[config.mk]
export PLATFORM = ihp-sg13g2
export DESIGN_NAME = pipe_hazard_ctrl
export DESIGN_NICKNAME = d
export VERILOG_FILES = /design/src/rtl/pipe_hazard_ctrl.sv
export SDC_FILE = /design/constraint.sdc
export NUM_CORES = 1
export LEC_CHECK = 0
export CAP_MARGIN = 10
export CORE_AREA = 18 18 81 84
export CTS_CLUSTER_DIAMETER = 80
export DETAILED_ROUTE_END_ITERATION = 10
export DIE_AREA = 0 0 99 102
export DONT_BUFFER_PORTS = 1
export GPL_ROUTABILITY_DRIVEN = 0
export HOLD_SLACK_MARGIN = 0.05
export PLACE_DENSITY = 0.72
export SYNTH_ARGS = -nofsm -noshare
export SYNTH_HDL_FRONTEND = slang
export SYNTH_SLANG_ARGS = --single-unit
[constraint.sdc]
create_clock -name clk -period 2.2 [get_ports clk]
set_input_delay 0.11 -clock clk [delete_from_list [all_inputs] [get_ports clk]]
set_output_delay 0.11 -clock clk [all_outputs]
set_load 0.05 [all_outputs]
[src/rtl/pipe_hazard_ctrl.sv]
// Stall/flush sequencer for the 5-stage pipeline (IF, ID, EX, MEM, WB).
// Merges load-use, taken-branch, data-memory wait and halt-drain hazards
// into per-stage stall/flush controls and keeps a saturating stall counter.
module pipe_hazard_ctrl #(
  parameter int CNT_W     = 16,
  parameter int DRAIN_CYC = 3
) (
  input  logic             clk,
  input  logic             rst,
  input  logic [3:0]       id_rs,
  input  logic             id_rs_vld,
  input  logic [3:0]       id_rt,
  input  logic             id_rt_vld,
  input  logic             ex_load,
  input  logic [3:0]       ex_rd,
  input  logic             ex_br_taken,
  input  logic             mem_req,
  input  logic             mem_rdy,
  input  logic             id_halt,
  output logic             stall_PC,
  output logic             stall_IF_ID,
  output logic             stall_ID_EX,
  output logic             stall_EX_MEM,
  output logic             stall_MEM_WB,
  output logic             flush_IF_ID,
  output logic             flush_ID_EX,
  output logic             halted,
  output logic [CNT_W-1:0] stall_cnt
);

  localparam int DW = (DRAIN_CYC < 2) ? 1 : $clog2(DRAIN_CYC + 1);

  typedef enum logic [1:0] {RUN, MEMWAIT, DRAIN, HALT} state_t;

  state_t           state_q, state_d;
  logic [DW-1:0]    drain_q, drain_d;
  logic [CNT_W-1:0] stall_cnt_q, stall_cnt_d;
  logic             halted_q, halted_d;

  logic memwait_s, load_use_s, run_eval_s;
  logic stall_front_s, stall_all_s, flush_if_s, flush_ex_s;

  // Hazard detection: memory wait and load-use (R0 never creates a dependency).
  always_comb begin
    memwait_s  = mem_req & ~mem_rdy;
    load_use_s = ex_load && (ex_rd != 4'd0) &&
                 ((id_rs_vld && (id_rs == ex_rd)) || (id_rt_vld && (id_rt == ex_rd)));
  end

  // Next-state, drain counter and stall/flush decode from state and hazards.
  always_comb begin
    state_d       = state_q;
    drain_d       = drain_q;
    run_eval_s    = 1'b0;
    stall_front_s = 1'b0;
    stall_all_s   = 1'b0;
    flush_if_s    = 1'b0;
    flush_ex_s    = 1'b0;
    case (state_q)
      RUN: begin
        run_eval_s = 1'b1;
      end
      MEMWAIT: begin
        if (!mem_rdy) begin
          stall_all_s = 1'b1;
        end else begin
          // Completion cycle behaves exactly like RUN, so a HLT sitting in ID
          // still enters the drain instead of slipping past into EX.
          run_eval_s = 1'b1;
        end
      end
      DRAIN: begin
        if (memwait_s) begin
          stall_all_s = 1'b1;
        end else begin
          stall_front_s = 1'b1;
          flush_ex_s    = 1'b1;
          if (drain_q <= DW'(1)) begin
            drain_d = DW'(0);
            state_d = HALT;
          end else begin
            drain_d = drain_q - DW'(1);
          end
        end
      end
      HALT: begin
        stall_all_s = 1'b1;
      end
      default: begin
        state_d = RUN;
      end
    endcase

    if (run_eval_s) begin
      state_d = RUN;
      if (memwait_s) begin
        stall_all_s = 1'b1;
        state_d     = MEMWAIT;
      end else if (ex_br_taken) begin
        // Wrong-path ID instruction: its load-use or HLT is discarded.
        flush_if_s = 1'b1;
        flush_ex_s = 1'b1;
      end else if (load_use_s) begin
        // Bubble for one cycle; a HLT in ID retries next cycle.
        stall_front_s = 1'b1;
        flush_ex_s    = 1'b1;
      end else if (id_halt) begin
        state_d = DRAIN;
        drain_d = DW'(DRAIN_CYC);
      end else begin
        state_d = RUN;
      end
    end else begin
      run_eval_s = 1'b0;
    end
  end

  // Saturating stall-cycle counter and registered halted flag.
  always_comb begin
    stall_cnt_d = stall_cnt_q;
    halted_d    = (state_d == HALT);
    if ((stall_front_s || stall_all_s) && (state_q != HALT) &&
        (stall_cnt_q != {CNT_W{1'b1}})) begin
      stall_cnt_d = stall_cnt_q + CNT_W'(1);
    end else begin
      stall_cnt_d = stall_cnt_q;
    end
  end

  // State, drain counter, stall counter and halted flops.
  always_ff @(posedge clk or posedge rst) begin
    if (rst) begin
      state_q     <= RUN;
      drain_q     <= DW'(0);
      stall_cnt_q <= {CNT_W{1'b0}};
      halted_q    <= 1'b0;
    end else begin
      state_q     <= state_d;
      drain_q     <= drain_d;
      stall_cnt_q <= stall_cnt_d;
      halted_q    <= halted_d;
    end
  end

  assign stall_PC     = stall_front_s | stall_all_s;
  assign stall_IF_ID  = stall_front_s | stall_all_s;
  assign stall_ID_EX  = stall_all_s;
  assign stall_EX_MEM = stall_all_s;
  assign stall_MEM_WB = stall_all_s;
  assign flush_IF_ID  = flush_if_s;
  assign flush_ID_EX  = flush_ex_s;
  assign halted       = halted_q;
  assign stall_cnt    = stall_cnt_q;

endmodule

* Yosys cells after proc, flatten, opt, wreduce, memory -nomap -nowiden *
Cells that the tools add are included.

storage, ports and cells
  flip-flop bits (word level) = 21
  latch bits = 0
  bits in writable memories = 0
  ROM bits = 0
  bits of input ports = 21
  output and inout port bits = 24
  word-level logic and storage cells = 63
  memories = 0

cells by class
  $add $sub $neg = 2
  multiply operators = 0
  divide/modulo/power cells = 0
  magnitude comparators = 1
  equal/unequal tests = 8
  shift operators = 0
  mux-type cells = 35
  bitwise gates (word level) = 3
  reductions and logical operators = 10

operator list
  kind                                                                    number
  2-bit two-way mux                                                       16
  1-bit two-way mux                                                       17
  16-bit by 1-bit adder with 16-bit output (second input constant)        1
  16-bit != test (second input constant)                                  1
  4-bit == test                                                           2
  2-bit == test (second input constant)                                   3
  1-bit logical AND                                                       6
  4-bit nonzero test                                                      1
  1-bit one-hot mux with 3 select lines                                   1
  2-bit by 1-bit == test with 1-bit output (second input constant)        1
  2-bit by 1-bit <= comparator with 1-bit output (second input constant)  1
  2-bit logical NOT                                                       1
  1-bit logical OR                                                        2
  2-bit != test (second input constant)                                   1
  1-bit one-hot mux with 2 select lines                                   1
  2-bit by 1-bit subtractor with 2-bit output (second input constant)     1
  1-bit bitwise AND                                                       1
  1-bit NOT                                                               1
  1-bit bitwise OR                                                        1

* Longest topological paths before layout *
Gate-level depths: netlist of the first run.

  depth in word-level cells = 11
  mapped depth = 7
  gate-level depth less buffers = 6

* Worst setup path before layout of the first run *
OpenSTA, ideal clock, no wires.

  path type = input port to flip-flop
  start point = input port ex_rd[1]
  end point = register stall_cnt_q[13], in the netlist stall_cnt[13]
  library setup time = 0.124 ns
  arrival = 1.348 ns
  required time = 2.076 ns
  path slack = 0.728 ns
  stages = 6
  path buffers = 0
  cells stage by stage = xor2_1 -> nor4_2 -> a22oi_1 -> o21ai_1 -> and3_1 -> mux2_1

on the way
  word-level cells in the longest chain between the ends = 11
  elaborated cells on any way between the ends = 15
  classes of those cells = eq/ne (2); mux (4); reduce/logical (9)

RTL lines
  what                                line  text
  start, declared                     15    input logic [3:0] ex_rd,
  4-bit == test                       47    ((id_rs_vld && (id_rs == ex_rd)) || (id_rt_vld && (id_rt == ex_rd)));
  1-bit logical AND                   47
  1-bit logical OR                    47
  1-bit logical AND (*)               46    load_use_s = ex_load && (ex_rd != 4'd0) &&
  1-bit two-way mux (*)               103   end else if (load_use_s) begin
  1-bit two-way mux (*)               99    end else if (ex_br_taken) begin
  1-bit two-way mux (*)               96    if (memwait_s) begin
  1-bit two-way mux (*)               94    if (run_eval_s) begin
  1-bit logical OR (*)                122   if ((stall_front_s || stall_all_s) && (state_q != HALT) &&
  1-bit logical AND (*) (2 in a row)  122
  end signal, assigned                135   stall_cnt_q <= {CNT_W{1'b0}};
  end signal, assigned                140   stall_cnt_q <= stall_cnt_d;
  end, declared                       37    logic [CNT_W-1:0] stall_cnt_q, stall_cnt_d;

Mark *: on every way between the ends. The rest lies on a longest branch, timed or not.
A chain may end at the register's enable or synchronous reset.

* Worst setup path after layout of the first run *
  start point = register stall_cnt_q[1], in the netlist stall_cnt[1]
  end point = register stall_cnt_q[6], in the netlist stall_cnt[6]

on the way
  word-level cells in the longest chain between the ends = 2
  elaborated cells on any way between the ends = 3
  classes of those cells = add/sub (1); eq/ne (1); reduce/logical (1)

RTL lines
  what
  branches (longest 2 deep; another with 16-bit by 1-bit adder with 16-bit output)

Parallel ways; which one is timed is not known.

==> results of run 1 <==
-- critical path, delay by kind of cell (launching register included) --
kind                      cells  cell delay, ns
DFF                           1            0.38
xor gates and xnor gates      1            0.12
and+or+nand+nor               5            0.89
-- what timing repair did --
item                      4_1_cts  5_1_grt
resized for setup               0        0
hold buffers                    2        0
hold endpoints to repair        4        0
setup buffers                   0        0
-- worst min path at each step --
stage | to | cells past startpoint
3_3_place_gp | state_q[0]$_DFF_PP0_ | 1
3_5_place_dp | state_q[0]$_DFF_PP0_ | 1
6_report | state_q[0]$_DFF_PP0_ | 2
5_1_grt | state_q[0]$_DFF_PP0_ | 2
4_1_cts | state_q[0]$_DFF_PP0_ | 2
2_1_floorplan | state_q[0]$_DFF_PP0_ | 1
-- power groups by stage --
stage	logic, mW	clock network [mW]	registers [mW]
detailed placement	0.0364	0	0.609
CTS	0.0388	0.134	0.600
global placement	0.0348	0	0.607
finish	0.0385	0.129	0.599
global route	0.0428	0.150	0.603
floorplan	0.0307	0	0.600
-- layout by cell type, fill, tap and decap left out, types with 3 or more instances in the layout --
cell type  Yosys  final
buf_2          1      5
and2_1         5      5
nand2_1       11     11
nand3_1        6      6
and4_1         3      3
xnor2_1        8      8
o21ai_1        4      4
nor2_1         7      7
inv_1         15     18
xor2_1        12     12
buf_1          3      4
nor3_2         3      3
a21oi_1        6      6
nor4_2         4      4
dfrbpq_1      21     21
-- registers in the layout, summed over array words and instances (netlist names) --
register	cells
drain_q	2
stall_cnt	16
halted	1
state_q	2
-- layout make-up --
| class | instances | area share |
|---|---|---|
| clock buffer | 5 | 0.02041 |
| clock inverter | 3 | 0.007347 |
| inverter | 15 | 0.03673 |
| multi-input combinational | 86 | 0.4449 |
| sequential | 21 | 0.4629 |
| timing repair buffer | 6 | 0.02776 |
-- metrics by stage --
step / hold slack, ns / util / cells
final: 0.06067 / 0.5543 / 136
after global routing: 0.05994 / 0.5543 / 136
after CTS: 0.05303 / 0.5543 / 136
after detailed placement: 0.1993 / 0.5308 / 126
after global placement: 0.1994 / 0.5308 / 126
after floorplan: 0.1916 / - / 126
-- cells by family (layout without fill, tap and decap cells) --
| group | count (synthesis) | count (layout) | share of synthesized area |
|---|---|---|---|
| AND/OR/NAND/NOR | 51 | 51 | 0.2530 |
| flip-flops | 21 | 21 | 0.4830 |
| XOR/XNOR | 20 | 20 | 0.1363 |
| buffers and inverters | 19 | 29 | 0.05281 |
| AO/OA/AOI/OAI | 14 | 14 | 0.06642 |
| multiplexers | 1 | 1 | 0.008518 |
-- metal layers --
layer   global-route usage  share of wire  vias up  routed length (um)
Metal1                   -              -      451                   -
Metal2              0.1566           0.61      374                2292
Metal3             0.07804           0.38       12                1423
Metal4                   0          0.016        0                  62
Metal5                   0              0        -                   0
==> metrics, run 1 <==
flop and latch count out of synthesis 21; Filler Cells Inserted between 200 and 250; Area Overhead vs Synth 4.344%; CP max FO 7; via count roughly 840; chip width approximately 100 um; Clk pin slew, worst setup/hold paths approximately 0.070 ns; RSZ-0062 raised after global routing false; R2R Path End stall_cnt[6]$_DFFE_PP0P_; Syn Nets approximately 150; vias in the first global route roughly 900; Critical Path RT roughly 2.3 ns; Final Hold Viols 0; Achievable Freq roughly 0.66 GHz; yosys warns 1; slowest cell on the critical path dfrbpq_1; CTS Root Cell buf_2; Place WS ~0.70 ns; total power draw 0.7662 mW; PwrDens 344.7 mW/mm^2; grt total ovfl 0; chip height slightly above 100 um; Final Cycle Share 0.6874; Largest stage delay, worst path 0.38 ns; Antenna Cells 0; initial antenna violation count 0; R2R cell count 6; vias per inst 6.154; Final Max Tran Viols 0; Net Sw Frac 0.2096; Clk pwr share 0.168; CP Capture Type flop; Commonest cells post-synth dfrbpq_1, inv_1, xor2_1, nand2_1, xnor2_1; count of cell types in the netlist 28; Die Area 0.01010 sq mm; Initial Util 0.5312; power share of the combinational group 0.050; hold_sp mem_req; most frequent cell after synthesis dfrbpq_1; CTS max path bufs 2; FF-to-FF setup slack slightly below 0.7 ns; Setup crit start stall_cnt[1]$_DFFE_PP0P_; Ports between 40 and 50; total core area approximately 0.0040 sq mm; share of cells above drive strength 1 0.08824; Static Leak 119.5 nW; ANT nets after route 0; Fin Setup TNS 0 ns; iteration-0 DRC count of the detailed router 68; Setup violations, final 0; Multi-input gate area ~990 sq um; Avg WL per Cell approximately 28 um; max-fanout violation count 0; final worst setup slack just under 0.7 ns; GR Util All Layers 0.05663; DRT Pass-1 Iters 4; Slew @ Worst Pin 0.6207 ns; # nets final between 150 and 200; cell area after layout about 0.0022 sq mm; clock latency on the worst-skew pair roughly 0.19 ns; HPWL Detailed roughly 3.2 mm; worst flop-to-flop path startpoint stall_cnt[1]$_DFFE_PP0P_; Synth top area share 0.4830; Synth area leaders dfrbpq_1, xor2_1, xnor2_1; FF/Latch Area 0.001029 sq mm; pin count of the biggest net entering global routing 8; Min-Delay Path Class primary input to flop; clock sink count 21; CTS tree built; biggest area consumer among synthesized cells dfrbpq_1; Setup crit end stall_cnt[6]$_DFFE_PP0P_; status complete, no violations; WS Path Type flop to flop; Setup crit start kind flop; n_taps 0; syn avg cell area between 15 and 20 sq um; Synth Flop Type dfrbpq_1; Num CTS Buffers 5; CP arrival roughly 1.6 ns; Max-Cap Viols 0; peak supply drop 3812 uV; Syn Inst Count 126; Post-Place Cell Area 0.002128 sq mm; IO buf count 0; Rows 17; Mapped Area approximately 0.0021 sq mm; sequential area share after synthesis 0.4830; first-pass GRT wire length around 6.0 mm; Internal between 0.6 and 0.7 mW; Post-Route WL around 3.8 mm; sequential share of power 0.781; Residual DRC 0; Critical Path, Cell by Cell and4_1 > and2_1 > nand2_1 > or4_1 > nor2_1 > xor2_1; Switch Pwr about 0.16 mW; Max Clock Skew about 0.007 ns; H-tree lvl count 2; relative max-transition margin 0.7525; Final min period between 1.5 and 2 ns
Note: power is estimated with default switching activity, not from simulation.
==> run 2, diff against run 1 <==
- ABC_AREA: default -> 1
- PLACE_DENSITY: 0.72 -> 0.71
- clock period: 2.2 -> 1.5 ns (I/O delays scaled with it)
==> metrics, run 2 <==
dpl cells 163 (was 126); max-fanout violation count 0 (unchanged); vias in the first global route 960 (was 897); initial antenna violation count 0 (unchanged); Num CTS Buffers 5 (unchanged); final worst setup slack 0.009290 ns (was 0.6877 ns); Hold Path Sink drain_q[1]$_DFF_PP0_ (was state_q[0]$_DFF_PP0_); Area Overhead vs Synth 16.32% (was 4.344%); total core area 0.004010 sq mm (unchanged); Critical Path, Cell by Cell nand2_2 > nor3_2 > nand4_1 > nor3_2 > nand3_1 > buf_2 > nor3_2 > nand3_1 > buf_4 > nand2_2 > nor2b_1 (was and4_1 > and2_1 > nand2_1 > or4_1 > nor2_1 > xor2_1); via count 941 (was 837); slowest cell on the critical path dfrbpq_2 (was dfrbpq_1); Syn Inst Count 141 (was 126); Clk pin slew, worst setup/hold paths 0.07 ns (about the same); Synth Flop Type dfrbpq_1 (unchanged); Largest stage delay, worst path 0.20 ns (was 0.38 ns); Slew @ Worst Pin 0.4284 ns (was 0.6207 ns); peak supply drop 3134 uV (was 3812 uV); Final Hold Viols 0 (unchanged); count of cell types in the netlist 21 (was 28); Crit path buffers/inverters 2 (was 0); chip width 99 um (unchanged); FF/Latch Area 0.001036 sq mm (was 0.001029 sq mm); CP max FO 3 (was 7); cell mode on critical path nor3_2; Final Cycle Share 0.9938 (was 0.6874); Ports 45 (unchanged); status complete, no violations (unchanged); H-tree lvl count 2 (unchanged); grt total ovfl 0 (unchanged); Synth top area share 0.4896 (was 0.4830); Max-Cap Viols 0 (unchanged); Min-Delay Path Class primary input to flop (unchanged); Final Max Tran Viols 0 (unchanged); CP delay by family, top simple AND/OR/NAND/NOR gates (unchanged); DRT Pass-1 Iters 2 (was 4); vias per inst 5.199 (was 6.154); Filler Cells Inserted 213 (was 228); Syn Nets 162 (was 147); Die Area 0.01010 sq mm (unchanged); # nets final 201 (was 156); Commonest cells post-synth nor2_1, dfrbpq_1, inv_1, nand2_1, nor2b_1 (was dfrbpq_1, inv_1, xor2_1, nand2_1, xnor2_1); Synth area leaders dfrbpq_1, nor2_1, xnor2_1 (was dfrbpq_1, xor2_1, xnor2_1); worst flop-to-flop path startpoint stall_cnt[0]$_DFFE_PP0P_ (was stall_cnt[1]$_DFFE_PP0P_); yosys warns 1 (unchanged); Fin Setup TNS 0 ns (unchanged); most frequent cell after synthesis nor2_1 (was dfrbpq_1); CTS max path bufs 2 (unchanged); relative max-transition margin 0.8292 (was 0.7525); share of cells above drive strength 1 0.1492 (was 0.08824); iteration-0 DRC count of the detailed router 49 (was 68); R2R cell count 11 (was 6); hold_sp ex_br_taken (was mem_req); Post-Route WL 3.819 mm (was 3.778 mm); RSZ-0062 raised after global routing true (was false); Initial Util 0.5240 (was 0.5312); first-pass GRT wire length 5.911 mm (was 5.961 mm); syn avg cell area 14.90 sq um (was 16.91 sq um); CP Capture Type flop (unchanged); R2R Path End stall_cnt[14]$_DFFE_PP0P_ (was stall_cnt[6]$_DFFE_PP0P_); Non-Filler Instances 181 (was 136); Place WS 0.02389 ns (was 0.6980 ns); IO buf count 0 (unchanged); PwrDens 426.3 mW/mm^2 (was 344.7 mW/mm^2); pin count of the biggest net entering global routing 9 (was 8); clock sink count 21 (unchanged); n_taps 0 (unchanged); CP arrival 1.57 ns (was 1.58 ns); Achievable Freq 0.6708 GHz (was 0.6613 GHz); commonest non-fill, non-tap cell in the layout buf_1 (was dfrbpq_1); CTS Root Cell buf_2 (unchanged); CTS tree built (unchanged); biggest area consumer among synthesized cells dfrbpq_1 (unchanged); Setup violations, final 0 (unchanged); Critical Path RT 1.58 ns (was 2.27 ns); FF-to-FF setup slack 0.009 ns (was 0.69 ns); Multi-input gate area 938.0 sq um (was 988.8 sq um); clock latency on the worst-skew pair 0.19 ns (about the same); most frequent cells in the layout buf_1, inv_1, nor2_1 (was dfrbpq_1, inv_1, xor2_1); sequential area share after synthesis 0.4896 (was 0.4830); Rows 17 (unchanged); ANT nets after route 0 (unchanged); Final min period 1.491 ns (was 1.512 ns); Mapped Area 0.002101 sq mm (was 0.002130 sq mm); max FFs per register 16 (unchanged); WHS Path Cells 3 (was 2); Hold Slack 0.07007 ns (was 0.06067 ns); Antenna Cells 0 (unchanged); WS Path Type flop to flop (unchanged); Static Leak 107.8 nW (was 119.5 nW); Avg WL per Cell 21.10 um (was 27.78 um); GR Util All Layers 0.05434 (was 0.05663); Max Clock Skew 0.006081 ns (was 0.007011 ns); chip height 102 um (unchanged); HPWL Detailed 3.107 mm (was 3.168 mm); flop and latch count out of synthesis 21 (unchanged); Residual DRC 0 (unchanged); post-layout util 0.6095 (was 0.5543); Setup crit start kind flop (unchanged)
==> run 2: cell types whose count changed after synthesis, moves of 3 or more <==
cell	before	now
nor2_1	7	22
nor2b_1	2	11
xor2_1	12	5
and2_1	5	1
inv_1	15	19
nor4_2	4	0
and4_1	3	0
nand3_1	6	9
nor3_1	2	5
==> run 2: layer usage <==
metal   vias to the layer above  global-route usage  wire length, um
Metal3                        6             0.08287             1477
Metal5                        -                   0                0
Metal2                      395              0.1401             2317
Metal1                      540                   -                -
Metal4                        0                   0               24
==> run 2: logic make-up (layout without fill, tap and decap cells) <==
family | count (synthesis) | after routing | synth area share
AOI/OAI and AO/OA | 13 | 13 | 0.05613
xor gates and xnor gates | 13 | 13 | 0.08981
buffers and inverters | 24 | 64 | 0.07427
DFF | 21 | 21 | 0.4896
and+or+nand+nor | 70 | 70 | 0.2902
==> run 2: worst max path at each step <==
stage | slack (ns) | to | startpoint | depth (start not counted)
3_3_place_gp | 0.10 | stall_cnt[6]$_DFFE_PP0P_ | stall_cnt[3]$_DFFE_PP0P_ | 12
5_1_grt | -0.09 | stall_cnt[14]$_DFFE_PP0P_ | stall_cnt[0]$_DFFE_PP0P_ | 11
6_report | 0.009 | stall_cnt[14]$_DFFE_PP0P_ | stall_cnt[0]$_DFFE_PP0P_ | 11
2_1_floorplan | 0.04 | stall_cnt[10]$_DFFE_PP0P_ | stall_cnt[1]$_DFFE_PP0P_ | 11
4_1_cts | 0.009 | stall_cnt[6]$_DFFE_PP0P_ | stall_cnt[3]$_DFFE_PP0P_ | 12
3_5_place_dp | 0.02 | stall_cnt[6]$_DFFE_PP0P_ | stall_cnt[3]$_DFFE_PP0P_ | 12
==> run 2: metrics by stage <==
stage	cell area, sq um	total power [mW]
final	2444	1.042
after global routing	2444	1.086
after CTS	2341	1.046
after detailed placement	2263	0.8596
after global placement	2263	0.8568
after floorplan	2108	0.8386
==> run 2: repair_timing <==
action / CTS / global route
endpoints found under the hold margin: 2 / 0
hold buffers: 1 / 0
endpoints found under the setup margin: 0 / 12
setup buffers: 0 / 9
gates resized for setup: 0 / 6
==> run 2: cell type report <==
cell class	instances	area share
clock buffers	5	0.01856
repair buffers	36	0.1218
flip-flops and latches	21	0.4239
inverters	20	0.04529
multi-input cells	96	0.3838
clock inverters	3	0.006682
==> run 2: worst reg2reg max path, stage by stage, from the launching register on <==
cell and delay [ns]:
dfrbpq_2 0.20, nand2_2 0.06, nor3_2 0.10, nand4_1 0.16, nor3_2 0.15, nand3_1 0.15, buf_2 0.12, nor3_2 0.10
nand3_1 0.11, buf_4 0.12, nand2_2 0.03, nor2b_1 0.09
==> run 2: power by group <==
part | internal [mW] | total [mW] | switching, mW
clock | 0.0726 | 0.191 | 0.118
combinational | 0.0309 | 0.0982 | 0.0673
sequential | 0.746 | 0.753 | 0.00706
==> run 3, diff against run 2 <==
--- a/config.mk
+++ b/config.mk
@@ -8,12 +8,12 @@
 export ABC_AREA = 1
 export CAP_MARGIN = 10
-export CORE_AREA = 18 18 81 84
+export CORE_UTILIZATION = 30
 export CTS_CLUSTER_DIAMETER = 80
 export DETAILED_ROUTE_END_ITERATION = 10
-export DIE_AREA = 0 0 99 102
 export DONT_BUFFER_PORTS = 1
 export GPL_ROUTABILITY_DRIVEN = 0
 export HOLD_SLACK_MARGIN = 0.05
-export PLACE_DENSITY = 0.71
+export PLACE_DENSITY = 0.43
+export SKIP_LAST_GASP = 1
 export SYNTH_ARGS = -nofsm -noshare
 export SYNTH_HDL_FRONTEND = slang
==> constraint.sdc (replaced) <==
create_clock -name clk -period 1.5 [get_ports clk]
set_input_delay 0.075 -clock clk [delete_from_list [all_inputs] [get_ports clk]]
set_output_delay 0.075 -clock clk [all_outputs]
set_load 0.005 [all_outputs]
==> metrics, run 3 (same netlist as run 2, synthesis figures left out) <==
Area Overhead vs Synth 11.31% (was 16.32%); Critical Path, Cell by Cell nand2_2 > nor3_2 > nand4_1 > nor3_2 > nand3_1 > buf_2 > nor3_2 > nand3_1 > nand2_1 > nor2b_1 (was nand2_2 > nor3_2 > nand4_1 > nor3_2 > nand3_1 > buf_2 > nor3_2 > nand3_1 > buf_4 > nand2_2 > nor2b_1); FF-to-FF setup slack 0.07 ns (was 0.009 ns); vias per inst 5.451 (was 5.199); CP arrival 1.51 ns (was 1.57 ns); ANT nets after route 0 (unchanged); dpl cells 149 (was 163); R2R Path End stall_cnt[14]$_DFFE_PP0P_ (unchanged); CP max FO 3 (unchanged); Setup crit start kind flop (unchanged); iteration-0 DRC count of the detailed router 21 (was 49); clock latency on the worst-skew pair 0.19 ns (about the same); DRT Pass-1 Iters 4 (was 2); Final Max Tran Viols 0 (unchanged); Max-Cap Viols 0 (unchanged); Min-Delay Path Class primary input to flop (unchanged); pin count of the biggest net entering global routing 9 (unchanged); CTS tree built (unchanged); WS Path Type flop to flop (unchanged); Setup violations, final 0 (unchanged); peak supply drop 3342 uV (was 3134 uV); max FFs per register 16 (unchanged); max-fanout violation count 0 (unchanged); Die Area 0.01409 sq mm (was 0.01010 sq mm); GR Util All Layers 0.03850 (was 0.05434); Clk pin slew, worst setup/hold paths 0.05 ns (was 0.07 ns); CTS max path bufs 2 (unchanged); Non-Filler Instances 164 (was 181); vias in the first global route 936 (was 960); total core area 0.006592 sq mm (was 0.004010 sq mm); Largest stage delay, worst path 0.19 ns (was 0.20 ns); IO buf count 0 (unchanged); Final Hold Viols 0 (unchanged); Max Clock Skew 0.005060 ns (was 0.006081 ns); Num CTS Buffers 5 (unchanged); Residual DRC 0 (unchanged); H-tree lvl count 2 (unchanged); Slew @ Worst Pin 0.2207 ns (was 0.4284 ns); Critical Path RT 1.58 ns (about the same); Setup crit end stall_cnt[14]$_DFFE_PP0P_ (unchanged); n_taps 0 (unchanged); HPWL Detailed 3.158 mm (was 3.107 mm); most frequent cells in the layout inv_1, nor2_1, dfrbpq_1 (was buf_1, inv_1, nor2_1); Rows 21 (was 17); CTS Root Cell buf_4 (was buf_2); Avg WL per Cell 23.05 um (was 21.10 um); Post-Place Cell Area 0.002143 sq mm (was 0.002263 sq mm); slowest cell on the critical path dfrbpq_1 (was dfrbpq_2); RSZ-0062 raised after global routing true (unchanged); grt total ovfl 0 (unchanged); CP Capture Type flop (unchanged); worst flop-to-flop path startpoint stall_cnt[0]$_DFFE_PP0P_ (unchanged); PwrDens 462.6 mW/mm^2 (was 426.3 mW/mm^2); chip height 118.7 um (was 102 um); Post-Route WL 3.781 mm (was 3.819 mm); Setup crit start stall_cnt[0]$_DFFE_PP0P_ (unchanged); clock sink count 21 (unchanged); share of cells above drive strength 1 0.1341 (was 0.1492); Static Leak 267.6 nW (was 107.8 nW); relative max-transition margin 0.9120 (was 0.8292); Antenna Cells 0 (unchanged); Ports 45 (unchanged); Final Cycle Share 0.9563 (was 0.9938); Final min period 1.435 ns (was 1.491 ns); post-layout util 0.3548 (was 0.6095); Achievable Freq 0.6971 GHz (was 0.6708 GHz); first-pass GRT wire length 5.875 mm (was 5.911 mm); Initial Util 0.3187 (was 0.5240); R2R cell count 10 (was 11); # nets final 184 (was 201); cell area after layout 0.002339 sq mm (was 0.002444 sq mm); status complete, no violations (unchanged); initial antenna violation count 0 (unchanged); via count 894 (was 941); total power draw 1.082 mW (was 1.042 mW); cell mode on critical path nor3_2 (unchanged); chip width 118.7 um (was 99 um)
-- run 3: cell count changes in the layout (fill, tap and decap cells not counted) --
cell,delta
buf_2,-7
buf_1,-14
nand2_2,-1
dfrbpq_2,-1
dlygate4sd3_1,+1
nand2_1,+1
inv_4,+1
dfrbpq_1,+1
buf_4,+3
inv_1,-1
-- run 3: metrics by stage --
stage / hold WS, ns / TNS [ns] / setup WS [ns]
floorplan: 0.2005 / 0 / 0.1307
global placement: 0.2252 / 0 / 0.05544
detailed placement: 0.2192 / 0 / 0.0005326
CTS: 0.06884 / 0 / 0.01016
global route: 0.09550 / -0.2269 / -0.08318
finish: 0.06809 / 0 / 0.06548
-- run 3: layout make-up --
class | count | area [sq um]
inverter | 20 | 116.1
clock inverter | 3 | 16.33
fill | 458 | 4253
clock buffer | 5 | 72.58
sequential | 21 | 1034
timing repair buffer | 19 | 165.1
multi-input combinational | 96 | 934.4
-- run 3: how the worst min path moves through the flow --
| stage | startpoint | endpoint | slack, ns | cells after the start |
|---|---|---|---|---|
| after detailed placement | id_halt | drain_q[1]$_DFF_PP0_ | 0.22 | 2 |
| after global routing | ex_br_taken | drain_q[1]$_DFF_PP0_ | 0.1 | 3 |
| final | ex_br_taken | drain_q[1]$_DFF_PP0_ | 0.07 | 3 |
| after CTS | ex_br_taken | drain_q[1]$_DFF_PP0_ | 0.07 | 3 |
| after global placement | ex_br_taken | flush_IF_ID | 0.23 | 1 |
| after floorplan | id_halt | state_q[1]$_DFF_PP0_ | 0.20 | 2 |
-- run 3: what timing repair did --
| item | CTS | global route |
|---|---|---|
| endpoints found under the hold margin | 4 | 0 |
| pin swaps | 0 | 4 |
| gates resized for setup | 1 | 10 |
| hold buffers | 2 | 0 |
| setup buffers | 0 | 5 |
| endpoints found under the setup margin | 1 | 12 |
-- run 3: per-layer routing --
metal	vias up	share of wire	global-route usage	wire length, um
Metal4	0	0.0045	0	17
Metal5	-	0	0	0
Metal3	6	0.45	0.06352	1690
Metal1	504	-	-	-
Metal2	384	0.55	0.09403	2073
-- run 3: critical path, delay by kind of cell (launching register included) --
family                 cells  cell delay, ns
buffers and inverters      1            0.12
DFF                        1            0.19
and+or+nand+nor            9            1.01
-- run 3: report_power, final --
group          internal, mW  switching (mW)
combinational        0.0291          0.0366
sequential            0.748         0.00843
clock                 0.129           0.130
total                 0.906           0.175
